[src/rtl/tile_cfg_mem_rx.sv]
// Tile-side configuration receiver: captures per-context config words from the CSR
// write interface and replays them cyclically to the tile datapath once started.
module tile_cfg_mem_rx #(
    parameter int KernelSize   = 4,
    parameter int ConfigWidth  = 49,
    parameter int CtxAddrWidth = $clog2(KernelSize),
    parameter int IterWidth    = 16
) (
    input  logic                    clk_i,
    input  logic                    rst_ni,
    input  logic [CtxAddrWidth-1:0] cfg_addr_i,
    input  logic [ConfigWidth-1:0]  cfg_data_i,
    input  logic                    cfg_wr_en_i,
    input  logic                    cfg_wr_valid_i,
    output logic                    cfg_ready_o,
    input  logic                    clear_i,
    input  logic                    exec_start_i,
    input  logic                    exec_stop_i,
    input  logic                    exec_stall_i,
    output logic [ConfigWidth-1:0]  cfg_o,
    output logic                    cfg_valid_o,
    output logic [CtxAddrWidth-1:0] ctx_idx_o,
    output logic [IterWidth-1:0]    iter_cnt_o,
    output logic                    loaded_o,
    output logic [1:0]              err_o
);

    typedef enum logic [1:0] {
        IDLE  = 2'd0,
        LOAD  = 2'd1,
        READY = 2'd2,
        RUN   = 2'd3
    } state_t;

    localparam logic [CtxAddrWidth:0]   SlotCount = (CtxAddrWidth + 1)'(KernelSize);
    localparam logic [CtxAddrWidth-1:0] LastCtx   = CtxAddrWidth'(KernelSize - 1);

    state_t                  state, state_next;
    logic [ConfigWidth-1:0]  mem [KernelSize];
    logic [KernelSize-1:0]   mask, mask_next;
    logic [CtxAddrWidth-1:0] ctx, ctx_next;
    logic [IterWidth-1:0]    iter, iter_next;
    logic [1:0]              err, err_next;
    logic                    beat, addr_ok, accept, drop, start_err;

    assign cfg_ready_o = (state != RUN);
    assign cfg_valid_o = (state == RUN);
    assign ctx_idx_o   = ctx;
    assign iter_cnt_o  = iter;
    assign loaded_o    = &mask;
    assign err_o       = err;

    always_comb begin
        cfg_o = '0;
        if (state == RUN) begin
            cfg_o = mem[ctx];
        end
    end

    // Write acceptance; clear swallows any beat in its cycle without flagging it.
    always_comb begin
        beat      = cfg_wr_valid_i & cfg_wr_en_i;
        addr_ok   = ({1'b0, cfg_addr_i} < SlotCount);
        accept    = beat & cfg_ready_o & addr_ok & ~clear_i;
        drop      = beat & ~clear_i & (~cfg_ready_o | ~addr_ok);
        start_err = exec_start_i & ~clear_i & (state != READY) & ~(&mask);
        mask_next = mask;
        if (accept) begin
            mask_next[cfg_addr_i] = 1'b1;
        end
    end

    always_comb begin
        state_next = state;
        ctx_next   = ctx;
        iter_next  = iter;
        err_next   = err | {start_err, drop};
        if (clear_i) begin
            state_next = IDLE;
            ctx_next   = '0;
            iter_next  = '0;
            err_next   = '0;
        end else begin
            unique case (state)
                IDLE, LOAD: begin
                    if (accept) begin
                        state_next = (&mask_next) ? READY : LOAD;
                    end
                end
                READY: begin
                    if (exec_start_i && !exec_stop_i) begin
                        state_next = RUN;
                        ctx_next   = '0;
                        iter_next  = '0;
                    end
                end
                RUN: begin
                    if (exec_stop_i) begin
                        state_next = READY;
                    end else if (!exec_stall_i) begin
                        if (ctx == LastCtx) begin
                            ctx_next  = '0;
                            iter_next = iter + IterWidth'(1);
                        end else begin
                            ctx_next = ctx + CtxAddrWidth'(1);
                        end
                    end
                end
                default: state_next = IDLE;
            endcase
        end
    end

    always_ff @(posedge clk_i or negedge rst_ni) begin
        if (!rst_ni) begin
            state <= IDLE;
            mask  <= '0;
            ctx   <= '0;
            iter  <= '0;
            err   <= '0;
        end else begin
            state <= state_next;
            mask  <= clear_i ? '0 : mask_next;
            ctx   <= ctx_next;
            iter  <= iter_next;
            err   <= err_next;
        end
    end

    // Storage survives clear_i but not reset.
    always_ff @(posedge clk_i or negedge rst_ni) begin
        if (!rst_ni) begin
            for (int i = 0; i < KernelSize; i++) begin
                mem[i] <= '0;
            end
        end else if (accept) begin
            mem[cfg_addr_i] <= cfg_data_i;
        end
    end

endmodule

[config.mk]
export PLATFORM = asap7
export DESIGN_NAME = tile_cfg_mem_rx
export DESIGN_NICKNAME = d
export VERILOG_FILES = /design/src/rtl/tile_cfg_mem_rx.sv
export SDC_FILE = /design/constraint.sdc
export NUM_CORES = 1
export LEC_CHECK = 0
export ABC_AREA = 1
export BUFFER_PORTS_ARGS = -buffer_cell BUFx2_ASAP7_75t_R
export CAP_MARGIN = 10
export CORE_MARGIN = 2
export CORE_UTILIZATION = 60
export CORNER = TC
export DETAILED_ROUTE_END_ITERATION = 7
export PLACE_DENSITY_LB_ADDON = 0.2
export SETUP_SLACK_MARGIN = 50.0
export SLEW_MARGIN = 20
export SYNTH_ARGS = -nofsm -noshare
export SYNTH_HDL_FRONTEND = slang
export SYNTH_SLANG_ARGS = --single-unit
export TNS_END_PERCENT = 50
[constraint.sdc]
# times in ps, capacitances in fF
create_clock -name clk_i -period 620 [get_ports clk_i]
set_clock_uncertainty 5 [all_clocks]
set_input_delay 31 -clock clk_i [delete_from_list [all_inputs] [get_ports clk_i]]
set_output_delay 31 -clock clk_i [all_outputs]
set_load 2 [all_outputs]
# Word-level counts from Yosys, hierarchy flattened

Cells that the tools add are included.

Magnitude comparators: 5
Bitwise operators: 15
Reduce and logical (&&, ||, !) cells: 12
Add/subtract/negate cells: 2
Eq/ne operators: 12
Muxes and demuxes: 30

Operator list:

| operator                                                                     | count |
|---|---|
| 196-bit bitwise mux                                                          | 1 |
| 49-bit two-way mux                                                           | 4 |
| 49-bit binary-select mux with 2-bit select                                   | 1 |
| 49-bit demux with 2-bit select                                               | 1 |
| 16-bit two-way mux                                                           | 5 |
| 16-bit one-hot mux with 2 select lines                                       | 1 |
| 2-bit two-way mux                                                            | 11 |
| 16-bit by 1-bit adder with 16-bit output, second input constant              | 1 |
| 3-bit inequality test, second input constant                                 | 5 |
| 4-bit AND reduction                                                          | 3 |
| 1-bit bitwise AND                                                            | 8 |
| 4-bit two-way mux                                                            | 2 |
| 2-bit equality test, second input constant                                   | 3 |
| 3-bit greater-or-equal comparator, second input constant                     | 2 |
| 2-bit inverter with 3-bit output                                             | 2 |
| 2-bit one-hot mux with 3 select lines                                        | 1 |
| 5-bit AND reduction                                                          | 1 |
| 2-bit inequality test, second input constant                                 | 2 |
| 4-bit OR                                                                     | 1 |
| 2-bit one-hot mux with 2 select lines                                        | 1 |
| 1-bit logical AND                                                            | 3 |
| 2-bit by 3-bit less-than comparator with 1-bit output, second input constant | 1 |
| 3-bit by 1-bit less-than comparator with 1-bit output, second input constant | 1 |
| 3-bit by 2-bit inequality test with 1-bit output, second input constant      | 1 |
| other kinds (12)                                                             | 14 |

Flip-flop bits (word level): 222

# Logic depth before layout (Yosys ltp)

Gate-level depths: netlist of the first run.

Depth in word-level cells: 11
Gate-level depth with buffers: 9
Depth with buffers taken out: 8

# Worst setup path after synthesis of the first run

Ideal clock, no wire load.

Path type: register to register
Start point: register iter[0], in the netlist iter_cnt_o[0]
End point: register iter[11], in the netlist iter_cnt_o[11]
Setup slack: 347.6 ps
Data required time: 594.2 ps
Buffers on the path: 0
Setup time: 20.8 ps
Stages on the path, launching flop included: 9
Arrival: 246.6 ps
Cell sequence: DFFASRHQNx1 > NOR2x2 > NAND2x1 > NOR2x1 > AND2x2 > NAND2x1 > NOR2x1 > AND2x2 > NOR2x2

Longest elaborated chain between the ends: 6

RTL lines:

| element                                  | line | text |
|---|---|---|
| from (decl)                              | 42   | `logic [IterWidth-1:0] iter, iter_next;` |
| from (signal assigned)                   | 125  | `iter <= iter_next;` |
| 16-bit by 1-bit adder with 16-bit output | 103  | `iter_next = iter + IterWidth'(1);` |
| 16-bit two-way mux                       | 101  | `if (ctx == LastCtx) begin` |
| 16-bit two-way mux                       | 100  | `end else if (!exec_stall_i) begin` |
| 16-bit two-way mux                       | 98   | `if (exec_stop_i) begin` |
| 16-bit one-hot mux with 2 select lines   | 84   | `unique case (state)` |
| 16-bit two-way mux                       | 78   | `if (clear_i) begin` |

No other way between the ends. The select of a mux whose other input is x is not followed.
A chain may end at the register's enable or synchronous reset.

# Worst setup path after layout of the first run

Start point: register ctx[0], in the netlist ctx_idx_o[0]
End point: output cfg_o[32]

Longest elaborated chain between the ends: 5

RTL lines:

| element                                                | line | text |
|---|---|---|
| from (decl)                                            | 41   | `logic [CtxAddrWidth-1:0] ctx, ctx_next;` |
| from (signal assigned)                                 | 124  | `ctx <= ctx_next;` |
| 2-bit inverter with 3-bit output (implied by the code) | 56   | `cfg_o = mem[ctx];` |
| 49-bit binary-select mux with 2-bit select             | 56   |  |
| 49-bit two-way mux (implied by the code) (2 in a row)  | 56   |  |
| 49-bit two-way mux                                     | 55   | `if (state == RUN) begin` |
| to (decl)                                              | 20   | `output logic [ConfigWidth-1:0] cfg_o,` |

No other way between the ends. The select of a mux whose other input is x is not followed.

==> flow_metrics.env, run 1 <==
export IMPL_stdcell_count=1789
export IMPL_drc=0
export IMPL_cp_endpoint="cfg_o[32]"
export IMPL_globalplace_congestion=0.542
export IMPL_drt_initial_drc_count=293
export IMPL_finalSetupViolCount=0
export IMPL_firstDrtPassIters=4
export IMPL_grt_pass1_vias=11500
export IMPL_ys_types=31
export IMPL_fp_dieW_um=20.7
export IMPL_antennaDiodeCount=0
export IMPL_max_freq_ghz=2.15
export IMPL_start_kind="flop"
export IMPL_grt_use_total_pct=9.81
export IMPL_wl_per_cell_um=1.99
export IMPL_ios=131
export IMPL_finalCriticalPeriod_ps=464
export IMPL_clockRootBuffer="BUFx4"
export IMPL_clock_path_buffers=3
export IMPL_finalCritPeriodShare_pct=74.9
export IMPL_r2r_setup_slack_ps=221
export IMPL_clk_latency_ps=98
export IMPL_wl_mm=3.56
export IMPL_synthesis_area_um2=167
export IMPL_slew_headroom_pct=42.5
export IMPL_drtAntennaViolNets=0
export IMPL_via_per_inst=6.83
export IMPL_maxCapViolations=0
export IMPL_final_util_pct=76.1
export IMPL_hold_viol=0
export IMPL_leakage_nw=145
export IMPL_postCtsSetupRepairBufs=0
export IMPL_cts_made_buffers=27
export IMPL_num_rows=61
export IMPL_area_delta_synth_final_pct=24.7
export IMPL_die_area_um2=427
export IMPL_grt_pass1_wl_mm=5.77
export IMPL_die_h_um=20.7
export IMPL_startpoint="ctx_idx_o[0]"
export IMPL_cts_tree="built"
export IMPL_num_vias=12200
export IMPL_p_per_area_mw_per_mm2=5870
export IMPL_cts_max_level=1
export IMPL_fp_coreArea_um2=273
export IMPL_clk_pin_slew_ps=16
export IMPL_cts_hold_buf=226
export IMPL_reg2reg_from="state[1]"
export IMPL_hold_path_class="in2reg"
export IMPL_fin_setup_tns_ps=0
export IMPL_critPathCaptureType="primary output"
export IMPL_critPathMaxFanout=54
export IMPL_timing_rr_end="mem[190]"
export IMPL_reg2regPathDepth=8
export IMPL_clock_sinks=222
export IMPL_syn_inst=1103
export IMPL_dp_cells=1502
export IMPL_final_max_slew_viol_count=0
export IMPL_grt_max_degree=140
export IMPL_ys_seq_area_share_pct=50.5
export IMPL_grt_setup_unrepaired="no"
export IMPL_nets=1712
export IMPL_worstMarginPinSlew_ps=184
export IMPL_arrival_ps=428
export IMPL_port_buffers=130
export IMPL_place_hpwl_mm=1.97
export IMPL_overflow=0
export IMPL_avgSynthCellArea_um2=0.151
export IMPL_crit_required_ps=584
export IMPL_status="complete, no violations"
export IMPL_yosysWarnings=1
export IMPL_ir_worst_vdd_v=0.00447
export IMPL_critical_path_class="reg2out"
export IMPL_initial_core_util_pct=61.0
export IMPL_drive_above_1_share_pct=28.3
export IMPL_synth_seq_cells=222
[layout by cell type (no fill, tap or decap), types with 3 or more instances in the layout]
cell,n
INVx1,32
AOI21x1,61
NOR2x1,223
DFFASRHQNx1,222
AND2x2,8
BUFx16f,7
BUFx2,370
TIEHIx1,222
BUFx3,5
AO21x1,387
BUFx10,5
AND3x1,6
INVx2,6
BUFx24,3
AO21x2,10
BUFx4,3
AND2x4,4
NAND2x1,19
NAND3x1,4
OA21x2,6
NOR2x2,4
BUFx8,28
OAI21x1,12
[metrics by stage]
| stage | setup WS (ps) | instance area, µm² | total power (W) | hold WS, ps |
|---|---|---|---|---|
| 2_1_floorplan | 348 | 176 | 0.000798 | 4.84 |
| 3_3_place_gp | 251 | 181 | 0.000830 | 45.3 |
| 3_5_place_dp | 247 | 181 | 0.000834 | 43.1 |
| 4_1_cts | 147 | 204 | 0.00121 | 0.531 |
| 5_1_grt | 139 | 208 | 0.00126 | 0.0322 |
| 6_report | 156 | 208 | 0.00122 | 4.10 |
[area by class of cell]
class / instances / area [µm²]
Tap cell: 122 / 3.56
Clock buffer: 42 / 6.43
Fill cell: 1321 / 65.3
Sequential cell: 222 / 84.2
Inverter: 40 / 1.92
Tie cell: 222 / 9.71
Clock inverter: 1 / 0.0729
Multi-Input combinational cell: 759 / 70.8
Timing Repair Buffer: 381 / 31.1
[cells by family after synthesis]
group	Yosys count	share of synthesized area [%]
xor gates and xnor gates	2	0.193
and+or+nand+nor	277	15.5
DFF	222	50.5
AOI/OAI and AO/OA	480	26.8
buffers and inverters	121	6.92
other	1	0.0263
[cell usage after synthesis (all sizes together)]
cell type    n  area (µm²)
AO21       397        34.9
NOR2       227        20.1
DFFASRHQN  222        84.2
BUF         81        9.65
AOI21       61        7.12
INV         40        1.87
NAND2       19        1.66
AND2        12        1.28
OAI21       12        1.40
AND3         7       0.729
NAND3        6        1.22
OA21         6       0.612
NOR3         3       0.612
AO32         2       0.233
OR3          2       0.175
XOR2         2       0.321
AND4         1       0.102
AO31         1       0.233
OAI22        1       0.146
TIEHI        1      0.0437
[critical path: stages, from the launching register on]
cell,delay [ps]
DFFASRHQNx1,72
INVx3,65
BUFx3,80
AO21x1,33
AO21x1,18
AOI21x1,10
BUFx2,25
[flip-flops by register name, summed over array words and instances (netlist names)]
name        flops
ctx_idx_o       2
err_o           2
iter_cnt_o     16
mask            4
mem           196
state           2
[where the power goes]
group	leakage (nW)	switching (W)	internal [W]	total [W]
clock	8.65	0.000145	0.000195	0.000340
combinational	98.0	0.000137	0.000187	0.000324
sequential	38.3	0.0000688	0.000487	0.000556
total	145	0.000351	0.000868	0.00122
[routing by layer]
layer / share of wire (%) / vias to the layer above / wire length (µm) / global-route usage [%]
M2: 34 / 6671 / 1200 / 22.5
M7: 0 / - / 0 / 0
M4: 12 / 110 / 425 / 2.58
M6: 0 / 0 / 0 / 0
M5: 2.9 / 0 / 105 / 1.75
M1: - / 4580 / - / -
M3: 51 / 864 / 1830 / 20.9
[worst min-delay path by stage]
| stage | depth (start not counted) | to | startpoint |
|---|---|---|---|
| 6_report | 5 | mem[144] | cfg_data_i[46] |
| 5_1_grt | 5 | mem[112] | cfg_data_i[14] |
| 4_1_cts | 5 | mem[110] | cfg_data_i[12] |
| 3_5_place_dp | 1 | mem[72] | rst_ni |
| 3_3_place_gp | 1 | mem[124] | rst_ni |
| 2_1_floorplan | 0 | ctx_idx_o[0] | rst_ni |
Power figures use the tool's default switching activity.
==> run 2: changes to the inputs <==
--- a/config.mk
+++ b/config.mk
@@ -5,11 +5,11 @@
 export SDC_FILE = /design/constraint.sdc
 export NUM_CORES = 1
 export LEC_CHECK = 0
-export ABC_AREA = 1
+export ABC_AREA = 0
 export BUFFER_PORTS_ARGS = -buffer_cell BUFx2_ASAP7_75t_R
 export CAP_MARGIN = 10
 export CORE_MARGIN = 2
-export CORE_UTILIZATION = 60
+export CORE_UTILIZATION = 54
 export CORNER = TC
 export DETAILED_ROUTE_END_ITERATION = 7
 export PLACE_DENSITY_LB_ADDON = 0.2
==> constraint.sdc (replaced) <==
# times in ps, capacitances in fF
create_clock -name clk_i -period 420 [get_ports clk_i]
set_clock_uncertainty 5 [all_clocks]
set_input_delay 21 -clock clk_i [delete_from_list [all_inputs] [get_ports clk_i]]
set_output_delay 21 -clock clk_i [all_outputs]
set_load 2 [all_outputs]
==> flow_metrics.env, run 2 <==
export IMPL_drtAntennaViolNets=0
export IMPL_clk_pin_slew_ps=15
export IMPL_critPathCaptureType="primary output"
export IMPL_worstMarginPinSlew_ps=189
export IMPL_finalCritPeriodShare_pct=89.7
export IMPL_clock_path_buffers=3
export IMPL_yosys_top_cells_count="DFFASRHQNx1, AO21x1, INVx1, AND2x2, NAND2x1"
export IMPL_wl_mm=3.87
export IMPL_grt_max_degree=109
export IMPL_synth_flop_cell="DFFASRHQNx1"
export IMPL_async_flop_share_pct=100
export IMPL_hold_viol=0
export IMPL_grt_pass1_vias=12000
export IMPL_multi_input_area_um2=70.8
export IMPL_critical_path_class="reg2out"
export IMPL_nFillCells=1587
export IMPL_wl_per_cell_um=2.01
export IMPL_maxCapViolations=0
export IMPL_grt_use_total_pct=9.69
export IMPL_fin_setup_tns_ps=0
export IMPL_antennaDiodeCount=0
export IMPL_finalInstanceArea_um2=216
export IMPL_yosysWarnings=1
export IMPL_area_delta_synth_final_pct=30.4
export IMPL_drc=0
export IMPL_crit_required_ps=394
export IMPL_globalplace_congestion=0.542
export IMPL_num_rows=64
export IMPL_overflow=0
export IMPL_route_m3_wl_mm=1.92
export IMPL_critPathMaxStageDelay_ps=65
export IMPL_slew_headroom_pct=41.0
export IMPL_hold_path_class="in2reg"
export IMPL_die_h_um=21.5
export IMPL_cp_slowest_cell="DFFASRHQNx1"
export IMPL_finalCriticalPeriod_ps=377
export IMPL_layout_commonest_cell="BUFx2"
export IMPL_synth_seq_cells=222
export IMPL_cts_max_level=1
export IMPL_cts_tree="built"
export IMPL_clk_latency_ps=98
export IMPL_ir_worst_vdd_v=0.00289
export IMPL_yosysTopAreaCell="DFFASRHQNx1"
export IMPL_fp_dieW_um=21.5
export IMPL_grt_pass1_wl_mm=5.98
export IMPL_synthesis_area_um2=166
export IMPL_arrival_ps=351
export IMPL_top_register="mem"
export IMPL_critPathMaxFanout=60
export IMPL_syn_inst=1175
export IMPL_regArea_um2=84.2
export IMPL_synth_top_area_share_pct=50.7
export IMPL_drt_m2_wl_mm=1.35
export IMPL_status="complete, no violations"
export IMPL_ys_seq_area_share_pct=50.7
export IMPL_wl_m4_um=495
export IMPL_path_cells="BUFx6f, BUFx16f, NAND2x1, OA211x2, OA21x2, BUFx2"
export IMPL_drive_above_1_share_pct=43.7
export IMPL_drt_initial_drc_count=265
export IMPL_start_kind="flop"
export IMPL_initial_core_util_pct=55.0
export IMPL_ys_types=24
export IMPL_clockRootBuffer="BUFx4"
export IMPL_p_per_area_mw_per_mm2=8100
export IMPL_clock_sinks=222
export IMPL_place_hpwl_mm=2.17
export IMPL_die_area_um2=463
export IMPL_cts_made_buffers=27
export IMPL_port_buffers=130
export IMPL_final_max_slew_viol_count=0
export IMPL_grt_setup_unrepaired="yes"
export IMPL_synth_area_leaders="DFFASRHQNx1, AO21x1, OA211x2, AND2x2, NAND2x1"
export IMPL_yosys_cell_count_top_type="DFFASRHQNx1"
export IMPL_fp_coreArea_um2=301
export IMPL_layout_common_cells="BUFx2, DFFASRHQNx1, TIEHIx1"
export IMPL_max_freq_ghz=2.65
export IMPL_finalSetupViolCount=0
export IMPL_nets=1841
export IMPL_num_vias=12900
export IMPL_avgSynthCellArea_um2=0.141
export IMPL_leakage_nw=163
export IMPL_largest_reg_flops=196
export IMPL_firstDrtPassIters=4
export IMPL_via_per_inst=6.68
export IMPL_placed_area_um2=185
export IMPL_ios=131
## run 2: cell count changes after synthesis, sizes merged, moves of 49 or more
cell   before  now
NOR2      227  104
NAND2      19  105
INV        40  127
AND2       12  109
OA211       0  102
OA21        6   55
AOI21      61    7
AO21      397  206
## run 2: worst max-delay path: cells and delay by family (launching register included)
family                 cells  cell delay [ps]
AOI/OAI and AO/OA          2               53
and+or+nand+nor            1               29
DFF                        1               65
buffers and inverters      3               77
## run 2: worst paths after layout
check / from / to / slack, ps / cells after the start
min in group asynchronous: rst_ni / mem[32] / 12 / 6
max in group asynchronous: rst_ni / mem[59] / 285 / 7
hold reg to reg: iter_cnt_o[2] / iter_cnt_o[2] / 56 / 1
setup reg to reg: state[0] / mem[121] / 77 / 6
hold / removal: clear_i / mask[0] / 6 / 5
setup / recovery: ctx_idx_o[0] / cfg_o[46] / 43 / 6
## run 2: kinds of logic after synthesis
kind of cell,Yosys count,synth area share (%)
compound gates,380,22.6
simple gates,355,18.9
buf+inv,212,7.19
other cells,1,0.0264
xor+xnor,5,0.483
flops,222,50.7
## run 2: routing by layer
layer	track usage (%)	share of wire, %	vias up
M7	0	0	-
M6	0	0	0
M5	1.74	2.7	0
M4	2.81	13	131
M3	20.3	50	877
M2	22.3	35	6999
M1	-	-	4861
## run 2: cell type report
type	count	share of cell area [%]
Clock buffer	45	2.94
Clock inverter	1	0.0472
Inverter	127	2.61
Multi-Input combinational cell	740	32.8
Sequential cell	222	38.9
Tap cell	128	1.73
Tie cell	222	4.49
Timing Repair Buffer	442	16.5
## run 2: report_power, final
part	internal (W)	total (W)	switching (W)	leakage [nW]
Clock	0.000278	0.000495	0.000217	8.36
Combinational	0.000299	0.000490	0.000191	117
Sequential	0.000684	0.000768	0.0000839	37.3
Total	0.00126	0.00175	0.000492	163
## run 2: stage by stage
stage               instances  total power [W]  utilization (%)  hold slack, ps  setup slack, ps
CTS                      1913          0.00174             70.4            1.09             48.4
floorplan                1396          0.00112                -           -5.16             96.9
global route             1927          0.00181             71.7            2.18             36.7
finish                   1927          0.00175             71.7            5.51             43.1
global placement         1586          0.00117             61.3            40.0             85.1
detailed placement       1586          0.00118             61.3            35.8             82.3
## run 2: repair_timing
action / 4_1_cts / 5_1_grt
setup endpoints to repair: 49 / 49
gates cloned: 0 / 5
hold buffers: 278 / 0
setup buffers: 3 / 8
pin swaps: 0 / 10
hold endpoints to repair: 317 / 0
==> run 3: changes to the inputs <==
--- a/config.mk
+++ b/config.mk
@@ -9,8 +9,9 @@
 export BUFFER_PORTS_ARGS = -buffer_cell BUFx2_ASAP7_75t_R
 export CAP_MARGIN = 10
 export CORE_MARGIN = 2
-export CORE_UTILIZATION = 54
+export CORE_UTILIZATION = 55
 export CORNER = TC
+export CTS_BUF_LIST = BUFx8_ASAP7_75t_R
 export DETAILED_ROUTE_END_ITERATION = 7
 export PLACE_DENSITY_LB_ADDON = 0.2
 export SETUP_SLACK_MARGIN = 50.0
==> flow_metrics.env, run 3 (same netlist as run 2, synthesis figures left out) <==
export IMPL_r2r_setup_slack_ps=75
export IMPL_max_freq_ghz=2.79
export IMPL_globalplace_congestion=0.538
export IMPL_grt_max_degree=111
export IMPL_ir_worst_vdd_v=0.00366
export IMPL_intPower_w=0.00123
export IMPL_grt_pass1_vias=11900
export IMPL_p_clk_share_pct=27.7
export IMPL_sw_frac_of_total_pct=28.6
export IMPL_layout_commonest_cell="BUFx2"
export IMPL_drc=0
export IMPL_antennaDiodeCount=0
export IMPL_cts_max_level=1
export IMPL_cp_endpoint="cfg_o[5]"
export IMPL_drt_initial_drc_count=436
export IMPL_initial_core_util_pct=56.4
export IMPL_hold_path_class="in2async"
export IMPL_arrival_ps=333
export IMPL_fin_setup_tns_ps=0
export IMPL_clock_path_buffers=3
export IMPL_finalCritPeriodShare_pct=85.4
export IMPL_die_h_um=21.4
export IMPL_drive_above_1_share_pct=41.1
export IMPL_dp_worst_setup_slack_ps=96.3
export IMPL_die_area_um2=456
export IMPL_cts_made_buffers=28
export IMPL_critical_path_class="reg2out"
export IMPL_grt_pass1_wl_mm=5.99
export IMPL_final_util_pct=72.0
export IMPL_nFillCells=1512
export IMPL_timing_rr_end="mem[80]"
export IMPL_grt_use_total_pct=9.74
export IMPL_maxCapViolations=0
export IMPL_area_delta_synth_final_pct=27.5
export IMPL_cts_tree="built"
export IMPL_fin_ws_ps=61.2
export IMPL_fp_dieW_um=21.4
export IMPL_nets=1786
export IMPL_wl_mm=3.90
export IMPL_top_register="mem"
export IMPL_finalCriticalPeriod_ps=359
export IMPL_reg2reg_from="state[0]"
export IMPL_num_rows=63
export IMPL_hold_viol=0
export IMPL_critPathCaptureType="primary output"
export IMPL_clk_pin_slew_ps=15
export IMPL_place_hpwl_mm=2.22
export IMPL_largest_reg_flops=196
export IMPL_wl_per_cell_um=2.08
export IMPL_switching_power_w=0.000495
export IMPL_worstMarginPinSlew_ps=177
export IMPL_clk_latency_ps=83
export IMPL_via_per_inst=6.86
export IMPL_start_kind="flop"
export IMPL_status="complete, no violations"
export IMPL_layout_common_cells="BUFx2, DFFASRHQNx1, TIEHIx1"
export IMPL_grt_setup_unrepaired="no"
export IMPL_leakage_nw=157
export IMPL_clockRootBuffer="BUFx8"
export IMPL_overflow=0
export IMPL_pwr_share_seq_pct=44.4
export IMPL_fp_coreArea_um2=294
export IMPL_p_per_area_mw_per_mm2=8180
export IMPL_firstDrtPassIters=4
export IMPL_drtAntennaViolNets=0
export IMPL_port_buffers=130
export IMPL_crit_required_ps=394
export IMPL_reg2regPathDepth=7
export IMPL_p_comb_share_pct=27.9
export IMPL_slew_headroom_pct=44.6
export IMPL_startpoint="ctx_idx_o[0]"
export IMPL_num_vias=12800
export IMPL_final_max_slew_viol_count=0
export IMPL_ios=131
export IMPL_critPathMaxFanout=25
export IMPL_finalSetupViolCount=0
export IMPL_clock_sinks=222
## run 3: cell count changes in the layout (fill, tap and decap cells not counted), sizes merged
cell and delta:
INV +15, BUF -70
## run 3: how the worst min path moves through the flow
| stage | depth (start not counted) | slack, ps | end |
|---|---|---|---|
| 6_report | 6 | 9 | iter_cnt_o[12] |
| 3_3_place_gp | 1 | 34 | iter_cnt_o[0] |
| 4_1_cts | 4 | 6 | err_o[1] |
| 3_5_place_dp | 1 | 39 | iter_cnt_o[0] |
| 2_1_floorplan | 0 | -5 | ctx_idx_o[0] |
| 5_1_grt | 4 | 5 | err_o[1] |
## run 3: metrics by stage
stage / hold WS [ps] / std cells / total power, W / cell area, µm²
floorplan: -5.16 / 1396 / 0.00112 / 176
global placement: 33.6 / 1589 / 0.00117 / 185
detailed placement: 38.8 / 1589 / 0.00118 / 185
CTS: 5.82 / 1861 / 0.00171 / 208
global route: 5.23 / 1870 / 0.00178 / 212
finish: 8.55 / 1870 / 0.00173 / 212
## run 3: area by class of cell
class / count / area [µm²] / area share, %
Tie cell: 222 / 9.71 / 4.59
Multi-Input combinational cell: 740 / 70.9 / 33.5
Timing Repair Buffer: 386 / 31.3 / 14.8
Sequential cell: 222 / 84.2 / 39.8
Tap cell: 126 / 3.67 / 1.74
Clock inverter: 16 / 0.787 / 0.372
Clock buffer: 31 / 5.42 / 2.56
Inverter: 127 / 5.58 / 2.64
## run 3: power by group through the flow
stage	clock network (W)	logic, W	registers (W)
2_1_floorplan	0	0.000355	0.000766
3_5_place_dp	0	0.000406	0.000774
6_report	0.000478	0.000483	0.000769
5_1_grt	0.000502	0.000508	0.000775
4_1_cts	0.000480	0.000468	0.000763
3_3_place_gp	0	0.000400	0.000772
## run 3: routing by layer
layer  track usage (%)  routed length (µm)
M2                22.5                1330
M3                20.2                1930
M4                2.92                 534
M5                1.82                 106
M6                   0                   0
M7                   0                   0
## run 3: timing repair
action | in CTS | in global routing
cloned | 1 | 5
setup buffers | 1 | 3
setup endpoints to repair | 23 | 44
pin swaps | 0 | 17
hold buffers | 223 | 0
hold endpoints to repair | 316 | 0
## run 3: worst max-delay path, stage by stage, from the launching register on
cell	delay [ps]
DFFASRHQNx1	80
BUFx6f	33
BUFx24	30
NAND2x1	12
OA211x2	36
OA21x2	25
BUFx2	22
